$ cat src/rtl/led_pwm_ctrl.sv
// LED brightness/fade driver: free-running PWM with period-boundary sampling of
// the LED pattern and a per-period ramp of the current duty toward a target.
module led_pwm_ctrl #(
    parameter int PWM_BITS   = 8,
    parameter int FADE_STEP  = 1,
    parameter bit ACTIVE_LOW = 1'b1
) (
    input  logic                clk,
    input  logic                reset_n,
    input  logic [7:0]          led_in,
    input  logic [PWM_BITS-1:0] duty_target,
    input  logic                duty_we,
    output logic [7:0]          led,
    output logic                period_tick,
    output logic                fading,
    output logic [1:0]          fade_state
);

    typedef enum logic [1:0] {
        IDLE = 2'd0,
        UP   = 2'd1,
        DOWN = 2'd2
    } fade_state_t;

    localparam logic [PWM_BITS-1:0] CNT_MAX = '1;
    localparam logic [PWM_BITS:0]   STEP    = (PWM_BITS + 1)'(FADE_STEP);
    localparam logic [7:0]          LED_OFF = {8{ACTIVE_LOW}};

    logic [PWM_BITS-1:0] cnt, cnt_d;
    logic [PWM_BITS-1:0] cur, cur_d;
    logic [PWM_BITS-1:0] tgt, tgt_d;
    logic [7:0]          pat, pat_d;
    logic [7:0]          led_d;
    logic [PWM_BITS:0]   up_sum;
    logic [PWM_BITS:0]   down_gap;
    logic                boundary;
    fade_state_t         state, state_d;

    // state always mirrors the cur/tgt comparison, so the step taken at a
    // boundary uses the target as it stood before any same-cycle write.
    always_comb begin
        boundary = (cnt == CNT_MAX);
        cnt_d    = cnt + 1'b1;
        tgt_d    = duty_we ? duty_target : tgt;
        pat_d    = boundary ? led_in : pat;
        up_sum   = {1'b0, cur} + STEP;
        down_gap = {1'b0, cur - tgt};
        cur_d    = cur;
        if (boundary) begin
            case (state)
                UP:      cur_d = (up_sum > {1'b0, tgt}) ? tgt : up_sum[PWM_BITS-1:0];
                DOWN:    cur_d = (down_gap <= STEP) ? tgt : cur - STEP[PWM_BITS-1:0];
                default: cur_d = cur;
            endcase
        end
        state_d = IDLE;
        if (cur_d < tgt_d) begin
            state_d = UP;
        end else if (cur_d > tgt_d) begin
            state_d = DOWN;
        end
        led_d = (pat & {8{cnt < cur}}) ^ LED_OFF;
    end

    always_ff @(posedge clk) begin
        if (!reset_n) begin
            cnt         <= '0;
            cur         <= '0;
            tgt         <= '0;
            pat         <= '0;
            state       <= IDLE;
            led         <= LED_OFF;
            period_tick <= 1'b0;
            fading      <= 1'b0;
        end else begin
            cnt         <= cnt_d;
            cur         <= cur_d;
            tgt         <= tgt_d;
            pat         <= pat_d;
            state       <= state_d;
            led         <= led_d;
            period_tick <= (cnt_d == CNT_MAX);
            fading      <= (cur_d != tgt_d);
        end
    end

    assign fade_state = state;

endmodule

$ cat config.mk
export PLATFORM = asap7
export DESIGN_NAME = led_pwm_ctrl
export DESIGN_NICKNAME = d
export VERILOG_FILES = /design/src/rtl/led_pwm_ctrl.sv
export SDC_FILE = /design/constraint.sdc
export NUM_CORES = 1
export LEC_CHECK = 0
export BUFFER_PORTS_ARGS = -buffer_cell BUFx2_ASAP7_75t_R
export CAP_MARGIN = 10
export CORE_MARGIN = 2
export CORE_UTILIZATION = 55
export CORNER = BC
export CTS_BUF_LIST = BUFx8_ASAP7_75t_R
export DETAILED_ROUTE_END_ITERATION = 8
export GPL_TIMING_DRIVEN = 0
export PLACE_DENSITY = 0.82
export SKIP_CTS_REPAIR_TIMING = 1
export SYNTH_ARGS = -nofsm -noshare
export SYNTH_HDL_FRONTEND = slang
export SYNTH_SLANG_ARGS = --single-unit
$ cat constraint.sdc
# times in ps, capacitances in fF
create_clock -name clk -period 970 [get_ports clk]
set_input_delay 194 -clock clk [delete_from_list [all_inputs] [get_ports clk]]
set_output_delay 194 -clock clk [all_outputs]
set_load 0.5 [all_outputs]
==> results of run 1 <==
layer usage:
layer	vias up	GRT usage [%]	share of wire (%)	routed length (um)
M5	0	1.402	2.8	29
M7	-	0	0	0
M1	1520	-	-	-
M2	2075	15.08	36	376
M3	258	14.00	49	513
M6	0	0	0	0
M4	27	2.174	11	118
sequential cells by signal (all words and copies together), names as in the netlist:
name and cells:
cnt 8, fade_state 2, pat 8, tgt 8, period_tick 1, cur 8, fading 1, led 8
cells by family (layout without fill, tap and decap cells):
| kind of cell | after synthesis | count (layout) | synth area share, % |
|---|---|---|---|
| compound gates | 100 | 100 | 24.59 |
| xor+xnor | 21 | 21 | 6.684 |
| fa+ha+maj | 16 | 16 | 4.456 |
| buf+inv | 63 | 100 | 7.957 |
| flops | 44 | 44 | 25.46 |
| simple gates | 169 | 169 | 30.84 |
area by class of cell:
type / instances / area [um2] / share of cell area, %
buffer: 30 / 2.552 / 4.586
clock buffer: 5 / 0.8748 / 1.572
clock inverter: 3 / 0.2770 / 0.4979
inverter: 33 / 1.458 / 2.621
multi-input combinational: 306 / 33.55 / 60.30
sequential: 44 / 12.83 / 23.06
tap: 68 / 1.983 / 3.564
timing repair buffer: 29 / 2.114 / 3.800
report_power, final:
group / internal, mW / switching [mW] / leakage [nW] / total (mW)
clock network: 0.0256 / 0.0264 / 0.973 / 0.0520
registers: 0.0698 / 0.000974 / 6.87 / 0.0707
logic: 0.0166 / 0.0175 / 32.1 / 0.0342
total: 0.112 / 0.0449 / 40.0 / 0.157
worst max-delay path by stage:
| stage | start | endpoint | slack (ps) | cells past startpoint |
|---|---|---|---|---|
| floorplan | cur[0] | fade_state[1] | 556 | 18 |
| global placement | cur[0] | fade_state[1] | 529 | 18 |
| detailed placement | cur[0] | fade_state[1] | 522 | 18 |
| CTS | cur[0] | fade_state[1] | 519 | 18 |
| global route | cur[0] | fade_state[1] | 500 | 18 |
| finish | cur[0] | fade_state[1] | 514 | 18 |
cells in the final DEF (no fill, tap or decap), types with 9 or more instances in the layout:
cell	netlist	routed
INVx1	32	32
NOR2x1	20	20
MAJx2	14	14
AO21x1	21	21
AND4x1	10	10
AOI21x1	9	9
XNOR2x2	15	15
AND3x1	21	21
BUFx2	19	48
OA211x2	14	14
OR3x1	23	23
DFFHQNx1	44	44
OA21x2	17	17
AND2x2	29	29
NAND2x1	30	30
OAI21x1	11	11
OR2x2	18	18
metrics by stage:
step / hold WS, ps / setup slack (ps) / utilization, %
3_3_place_gp: 42.61 / 528.6 / 62.45
6_report: 42.91 / 514.4 / 63.77
2_1_floorplan: 42.17 / 556.3 / -
5_1_grt: 43.45 / 500.3 / 63.77
4_1_cts: 42.92 / 519.0 / 63.77
3_5_place_dp: 42.74 / 522.3 / 62.45
==> summary.md, run 1 <==
| Metric | Value |
|---|---|
| Slowest library cell on the worst path | DFFHQNx1 |
| Die extent in y | 13.57 um |
| Worst hold start | pat[5] |
| Placed cell area | 54.49 um2 |
| Setup TNS | 0 ps |
| Sequential element share of the synthesized area | 25.46% |
| Total Die Area | 184.2 um2 |
| Worst VDD drop | 0.0009106 V |
| Post-Syn Nets | 434 |
| Crit-path cells | BUFx4f > INVx1 > OR2x2 > FAx1 > INVx1 > FAx1 > INVx1 > MAJx2 > MAJx2 > XNOR2x2 > AND5x2 > NAND2x1 > OAI21x1 > OR5x1 > OA211x2 > OR5x1 > AO211x2 > AOI221x1 |
| Syn. warnings | 1 |
| Worst Path Arrival | 481 ps |
| Largest net degree at the start of global routing | 16 |
| CP Launch Type | flip-flop |
| Final #Nets | 470 |
| Initial DRC count | 122 |
| Share of cells above drive strength 1 | 43.11% |
| WL/cell | 2.002 um |
| Final worst path period share | 46.97% |
| Endpoints failing setup | 0 |
| Syn Area/Cell | 0.1220 um2 |
| Origin of the critical flop-to-flop path | cur[0] |
| Synthesized cell area | 50.39 um2 |
| ANT cells | 0 |
| Die width | 13.57 um |
| Most frequent cells after synthesis | 44 x DFFHQNx1, 32 x INVx1, 30 x NAND2x1 |
| WHS Endpoint | led[5] |
| RSZ-0062 raised after global routing | no |
| Worst Setup End Kind | flip-flop |
| Grt total ovfl | 0 |
| Global-route wire length before repair | 1639 um |
| CP bufs+invs | 4 |
| Final Max Tran Viols | 0 |
| FP Rows | 34 |
| Post-Synthesis Cells | 413 |
| CTS tree | done |
| Yosys top cell by area | DFFHQNx1 |
| Final ANT Viol Nets | 0 |
| Total CTS buffers | 5 |
| R2R depth | 18 |
| FMAX | 2.195 GHz |
| Final count of hold timing violations | 0 |
| Total GRT Usage | 6.762% |
| Clk buf depth | 2 |
| Ports | 31 |
| Pwr dens | 2820 nW/um2 |
| Slew @ Worst Pin | 58.26 ps |
| CP required | 995 ps |
| Area Growth Syn to Fin | 10.42% |
| Initial Util | 57.75% |
| # H-tree levels | 2 |
| Outcome | finished, final reports clean |
| Maximum fanout along the worst path | 9 |
| Register bit total from synthesis | 44 |
| Slowest Stage Delay on Critical Path | 39 ps |
| Tmin final | 455.6 ps |
| Worst Hold Class | reg2reg |
| RePlAce Congestion | 0.5705 |
| Worst skew pair latency | 38 ps |
| Crit Path Class | reg2reg |
| Post-Place Cells | 510 |
| Clk sinks | 44 |
| Drt drc | 0 |
| Number of port buffers | 29 |
| Top FF cell, synth | DFFHQNx1 |
| Tot Pwr | 0.1569 mW |
| Asr flop ratio synth | 0% |
| Reg-to-Reg End | fade_state[1] |
| Root buffer cell | BUFx8 |
| Top-area cell type share of the netlist area | 25.46% |
| R2R Setup Slk | 514 ps |
| Yosys cell types | 43 |
| DR pass1 iterations | 4 |
| Final non-filler cell total | 518 |
| Vias in the first global route | 3506 |
| # fillers | 463 |
| Largest delay share family, worst path | simple AND/OR/NAND/NOR gates |
| Worst Clk Skew | 2.541 ps |
| CORE AREA | 87.25 um2 |
| Clock transition at path regs | 15 ps |
| Hold Path Depth | 1 |
| Ranking of synthesized cells by area | DFFHQNx1 25%, NAND2x1 5.2%, AND2x2 5.0% |
| Vias post-DR | 3880 |
| Vias per cell | 7.490 |
| Detail Placement HPWL | 815.9 um |
| Max-cap violations | 0 |
| Static Leak | 39.97 nW |
| Count leader, synth | DFFHQNx1 |
| Cell repeated most along the worst path | INVx1 |
| Drt total wl | 1037 um |
| Final instance area | 55.64 um2 |
| Worst slew margin | 81.79% |
Note: power is estimated with default switching activity, not from simulation.
==> inputs of run 2 (changes only) <==
Settings changed: PLACE_DENSITY 0.82 to 0.85.
Clock period 970 ps to 410 ps, I/O delays scaled along.
==> run 2 against run 1 <==
Against the previous run: the flow now finishes with violations (negative setup slack); largest power group unchanged; clock power grew 140%; critical path depth grew 1; final cell count grew 1.9%; fmax grew 11%; setup slack lost 510 ps; clock skew shrank 0.22 ps; sequential cell count is the same.
==> summary.md, run 2 (synthesis gave the netlist of run 1 again) <==
| Metric | Value |
|---|---|
| Area Growth Syn to Fin | 12.65% |
| R2R depth | 19 |
| Clock transition at path regs | 14 ps |
| Initial DRC count | 90 |
| Outcome | finished, violations left |
| Switching Power | 0.1071 mW |
| Final instance area | 56.76 um2 |
| Origin of the critical flop-to-flop path | cur[0] |
| Reg-to-Reg End | fade_state[1] |
| Tmin final | 410.1 ps |
| RSZ-0062 raised after global routing | yes |
| Max-cap violations | 0 |
| Vias per cell | 7.392 |
| CP Launch Type | flip-flop |
| Worst Hold Class | reg2reg |
| ANT cells | 0 |
| CORE AREA | 87.25 um2 |
| Switching Share | 28.66% |
| Die width | 13.57 um |
| Commonest non-fill, non-tap cell in the layout | BUFx2 |
| Vias post-DR | 3903 |
| CTS tree | done |
| Comb power frac | 22.2% |
| Share of power burned in registers | 44.8% |
| CP required | 435 ps |
| Final Max Tran Viols | 0 |
| Vias in the first global route | 3538 |
| Final count of hold timing violations | 0 |
| Global-route wire length before repair | 1671 um |
| Setup WS post-layout | -0.1402 ps |
| Final worst path period share | 100.0% |
| Drt drc | 0 |
| Worst slew margin | 83.86% |
| Clk sinks | 44 |
| Total Die Area | 184.2 um2 |
| Ports | 31 |
| Slew @ Worst Pin | 51.66 ps |
| # fillers | 451 |
| Tot Pwr | 0.3736 mW |
| Crit Path Class | reg2reg |
| Clk buf depth | 2 |
| Initial Util | 57.75% |
| Crit path to | fade_state[1] |
| Clock share of power | 33.0% |
| Worst VDD drop | 0.002153 V |
| Worst skew pair latency | 38 ps |
| Total CTS buffers | 5 |
| Detail Placement HPWL | 813.1 um |
| WL/cell | 1.998 um |
| R2R Setup Slk | -0.1 ps |
| Endpoints failing setup | 1 |
| Commonest cells after routing, fill and taps aside | 48 x BUFx2, 43 x DFFHQNx1, 30 x INVx1, 29 x NAND2x1, 28 x AND2x2 |
| DR pass1 iterations | 4 |
| Pwr dens | 6581 nW/um2 |
| DP Worst Slack | -21.45 ps |
| FMAX | 2.438 GHz |
| Worst Path Arrival | 435 ps |
| Static Leak | 41.69 nW |
| Placed cell area | 54.50 um2 |
| RePlAce Congestion | 0.5770 |
| Final #Nets | 480 |
| Maximum fanout along the worst path | 6 |
| Worst Setup End Kind | flip-flop |
| Share of cells above drive strength 1 | 45.22% |
| Root buffer cell | BUFx8 |
| # H-tree levels | 2 |
| Total GRT Usage | 6.888% |
| Number of port buffers | 29 |
| Drt total wl | 1055 um |
| Worst Setup SP | cur[0] |
| Internal power | 0.2664 mW |
| Largest net degree at the start of global routing | 16 |
| Failing checks | negative setup slack |
| Final core utilization | 65.06% |
| Grt total ovfl | 0 |
| Worst Clk Skew | 2.317 ps |
| Die extent in y | 13.57 um |
| FP Rows | 34 |
| Final ANT Viol Nets | 0 |
| Hold Path Depth | 1 |
run 2: cell type report:
cell class                      count  area, um2  area share (%)
Clock inverter                      3     0.2770          0.4881
Sequential cell                    44      12.85           22.63
Inverter                           33      1.545           2.723
Clock buffer                        5     0.8748           1.541
Buffer                             30      2.581           4.547
Tap cell                           68      1.983           3.493
Timing Repair Buffer               39      2.989           5.266
Multi-Input combinational cell    306      33.67           59.31
run 2: power by group through the flow:
stage / sequential [mW] / clock [mW] / combinational (mW)
global placement: 0.173 / 0 / 0.0792
floorplan: 0.173 / 0 / 0.0688
detailed placement: 0.173 / 0 / 0.0800
global route: 0.167 / 0.129 / 0.0861
CTS: 0.167 / 0.124 / 0.0803
finish: 0.167 / 0.123 / 0.0830
run 2: per-stage QoR:
stage               instances  hold slack (ps)  setup TNS, ps
floorplan                 413            42.17              0
global placement          510            42.64         -42.42
detailed placement        510            42.96         -52.58
CTS                       518            42.50         -49.61
global route              528            43.05         -13.57
finish                    528            41.94        -0.1402
run 2: worst max-delay path, cell delays in order, from the launching register on:
cell and delay (ps):
DFFHQNx1 39, BUFx6f 17, INVx6 6, OR2x2 18, FAx1 16, INVx1 16, FAx1 18, INVx1 13
MAJx2 23, MAJx2 20, XNOR2x2 21, AND5x2 29, NAND2x2 13, BUFx3 17, AO21x1 21, OR5x1 27
AND3x1 12, OR5x1 36, AO211x2 21, AOI221x1 10
run 2: how the worst min path moves through the flow:
stage | start | to | slack, ps
6_report | pat[3] | led[3] | 42
3_5_place_dp | pat[6] | led[6] | 43
2_1_floorplan | pat[0] | led[0] | 42
4_1_cts | pat[3] | led[3] | 42
5_1_grt | pat[3] | led[3] | 43
3_3_place_gp | pat[5] | led[5] | 43
run 2: layer usage:
metal | GRT usage [%] | wire (um) | part of all wire, %
M7 | 0 | 0 | 0
M6 | 0 | 0 | 0
M5 | 1.335 | 25 | 2.4
M4 | 2.109 | 124 | 12
M3 | 14.47 | 532 | 50
M2 | 15.28 | 373 | 35
==> inputs of run 3 (changes only) <==
--- a/config.mk
+++ b/config.mk
@@ -7,5 +7,4 @@
 export LEC_CHECK = 0
 export BUFFER_PORTS_ARGS = -buffer_cell BUFx2_ASAP7_75t_R
-export CAP_MARGIN = 10
 export CORE_MARGIN = 2
 export CORE_UTILIZATION = 55
==> constraint.sdc (replaced) <==
# times in ps, capacitances in fF
create_clock -name clk -period 410 [get_ports clk]
set_input_delay 20.5 -clock clk [delete_from_list [all_inputs] [get_ports clk]]
set_output_delay 20.5 -clock clk [all_outputs]
set_load 0.5 [all_outputs]
==> run 3 against run 2 <==
Against the previous run: the run now ends clean; core utilization up 0.084 points; register-to-register slack about the same; non-clock buffer count up 1; clock power about the same; combinational power about the same; via count up 1.0%; critical path type unchanged; largest power group unchanged.
==> summary.md, run 3 (synthesis gave the netlist of run 1 again) <==
| Metric | Value |
|---|---|
| Setup TNS | 0 ps |
| Detail Placement HPWL | 813.1 um |
| Initial Util | 57.75% |
| Drt drc | 0 |
| # fillers | 448 |
| Final count of hold timing violations | 0 |
| RePlAce Congestion | 0.5770 |
| Global-route wire length before repair | 1671 um |
| Commonest non-fill, non-tap cell in the layout | BUFx2 |
| Clock transition at path regs | 17 ps |
| Share of cells above drive strength 1 | 45.34% |
| Total CTS buffers | 5 |
| Endpoints failing setup | 0 |
| Initial DRC count | 79 |
| Die extent in y | 13.57 um |
| # H-tree levels | 2 |
| Crit Path Class | reg2reg |
| WL M2 | 381 um |
| Outcome | finished, final reports clean |
| CORE AREA | 87.25 um2 |
| M4 wire len | 115 um |
| FP Rows | 34 |
| Final #Nets | 481 |
| Pwr dens | 6577 nW/um2 |
| Worst VDD drop | 0.002150 V |
| Clk sinks | 44 |
| Vias post-DR | 3942 |
| Worst Setup End Kind | flip-flop |
| Worst skew pair latency | 38 ps |
| Final non-filler cell total | 529 |
| Largest net degree at the start of global routing | 16 |
| Hold Path Depth | 2 |
| Final Max Tran Viols | 0 |
| Post-Place Cells | 510 |
| RSZ-0062 raised after global routing | yes |
| ANT cells | 0 |
| WL/cell | 1.994 um |
| Tot Pwr | 0.3738 mW |
| Grt total ovfl | 0 |
| Ports | 31 |
| Worst Clk Skew | 2.782 ps |
| Number of port buffers | 29 |
| Root buffer cell | BUFx8 |
| Drt total wl | 1055 um |
| Die width | 13.57 um |
| CP required | 435 ps |
| Final worst path period share | 99.75% |
| Tmin final | 409.0 ps |
| Worst Hold Class | in2reg |
| Max-cap violations | 0 |
| Final ANT Viol Nets | 0 |
| R2R depth | 19 |
| Area Growth Syn to Fin | 12.79% |
| FMAX | 2.445 GHz |
| Highest routed layer | M5 |
| DR pass1 iterations | 4 |
| Total GRT Usage | 6.888% |
| Commonest cells after routing, fill and taps aside | 49 x BUFx2, 43 x DFFHQNx1, 30 x INVx1, 29 x NAND2x1, 28 x AND2x2 |
| Total Die Area | 184.2 um2 |
| R2R Setup Slk | 1 ps |
| Slew @ Worst Pin | 52.58 ps |
| Static Leak | 41.74 nW |
| Routed wl M3 | 533 um |
| CTS tree | done |
| Vias in the first global route | 3538 |
| Vias per cell | 7.452 |
| Clk buf depth | 2 |
| Worst slew margin | 83.57% |
| Worst Path Arrival | 434 ps |
| Maximum fanout along the worst path | 6 |
| CP Launch Type | flip-flop |
==> run 3: changes by cell type in the layout (fill, tap and decap cells not counted) <==
cell	before	now
BUFx2	48	49
==> run 3: power breakdown <==
part	internal, mW	leakage, nW	switching [mW]
Clock	0.0606	0.973	0.0627
Sequential	0.165	6.91	0.00230
Combinational	0.0408	33.9	0.0422
Total	0.267	41.7	0.107
==> run 3: worst max-delay path: stages (launching register included) <==
cell,delay [ps]
DFFHQNx1,39
BUFx6f,17
INVx6,6
OR2x2,18
FAx1,16
INVx1,16
FAx1,18
INVx1,13
MAJx2,23
MAJx2,20
XNOR2x2,21
AND5x2,29
NAND2x2,13
BUFx3,18
AO21x1,20
OR5x1,27
AND3x1,12
OR5x1,35
AO211x2,21
AOI221x1,10
==> run 3: worst paths after layout <==
| path | from | endpoint |
|---|---|---|
| setup / recovery | cur[0] | fade_state[1] |
| hold reg to reg | pat[3] | led[3] |
| setup reg to reg | cur[0] | fade_state[1] |
| hold / removal | led_in[5] | pat[5] |
==> run 3: layout make-up <==
cell class / instances / area (um2) / area share, %
multi-input cells: 306 / 33.67 / 59.24
flip-flops and latches: 44 / 12.85 / 22.60
repair buffers: 40 / 3.062 / 5.387
plain buffers: 30 / 2.581 / 4.541
well taps: 68 / 1.983 / 3.489
inverters: 33 / 1.545 / 2.719
clock buffers: 5 / 0.8748 / 1.539
clock inverters: 3 / 0.2770 / 0.4874
==> run 3: stage by stage <==
step	setup slack, ps	utilization (%)	cell area, um2	hold slack (ps)
floorplan	5.349	-	50.40	21.43
global placement	-18.06	62.47	54.50	37.89
detailed placement	-21.45	62.47	54.50	37.96
CTS	-24.73	63.79	55.65	-2.490
global route	-8.305	65.14	56.83	0.7294
finish	1.032	65.14	56.83	0.8040
==> run 3: routing by layer <==
layer,global-route usage (%),vias up
M1,-,1542
M2,15.28,2110
M3,14.47,256
M4,2.109,34
M5,1.335,0
M6,0,0
M7,0,-
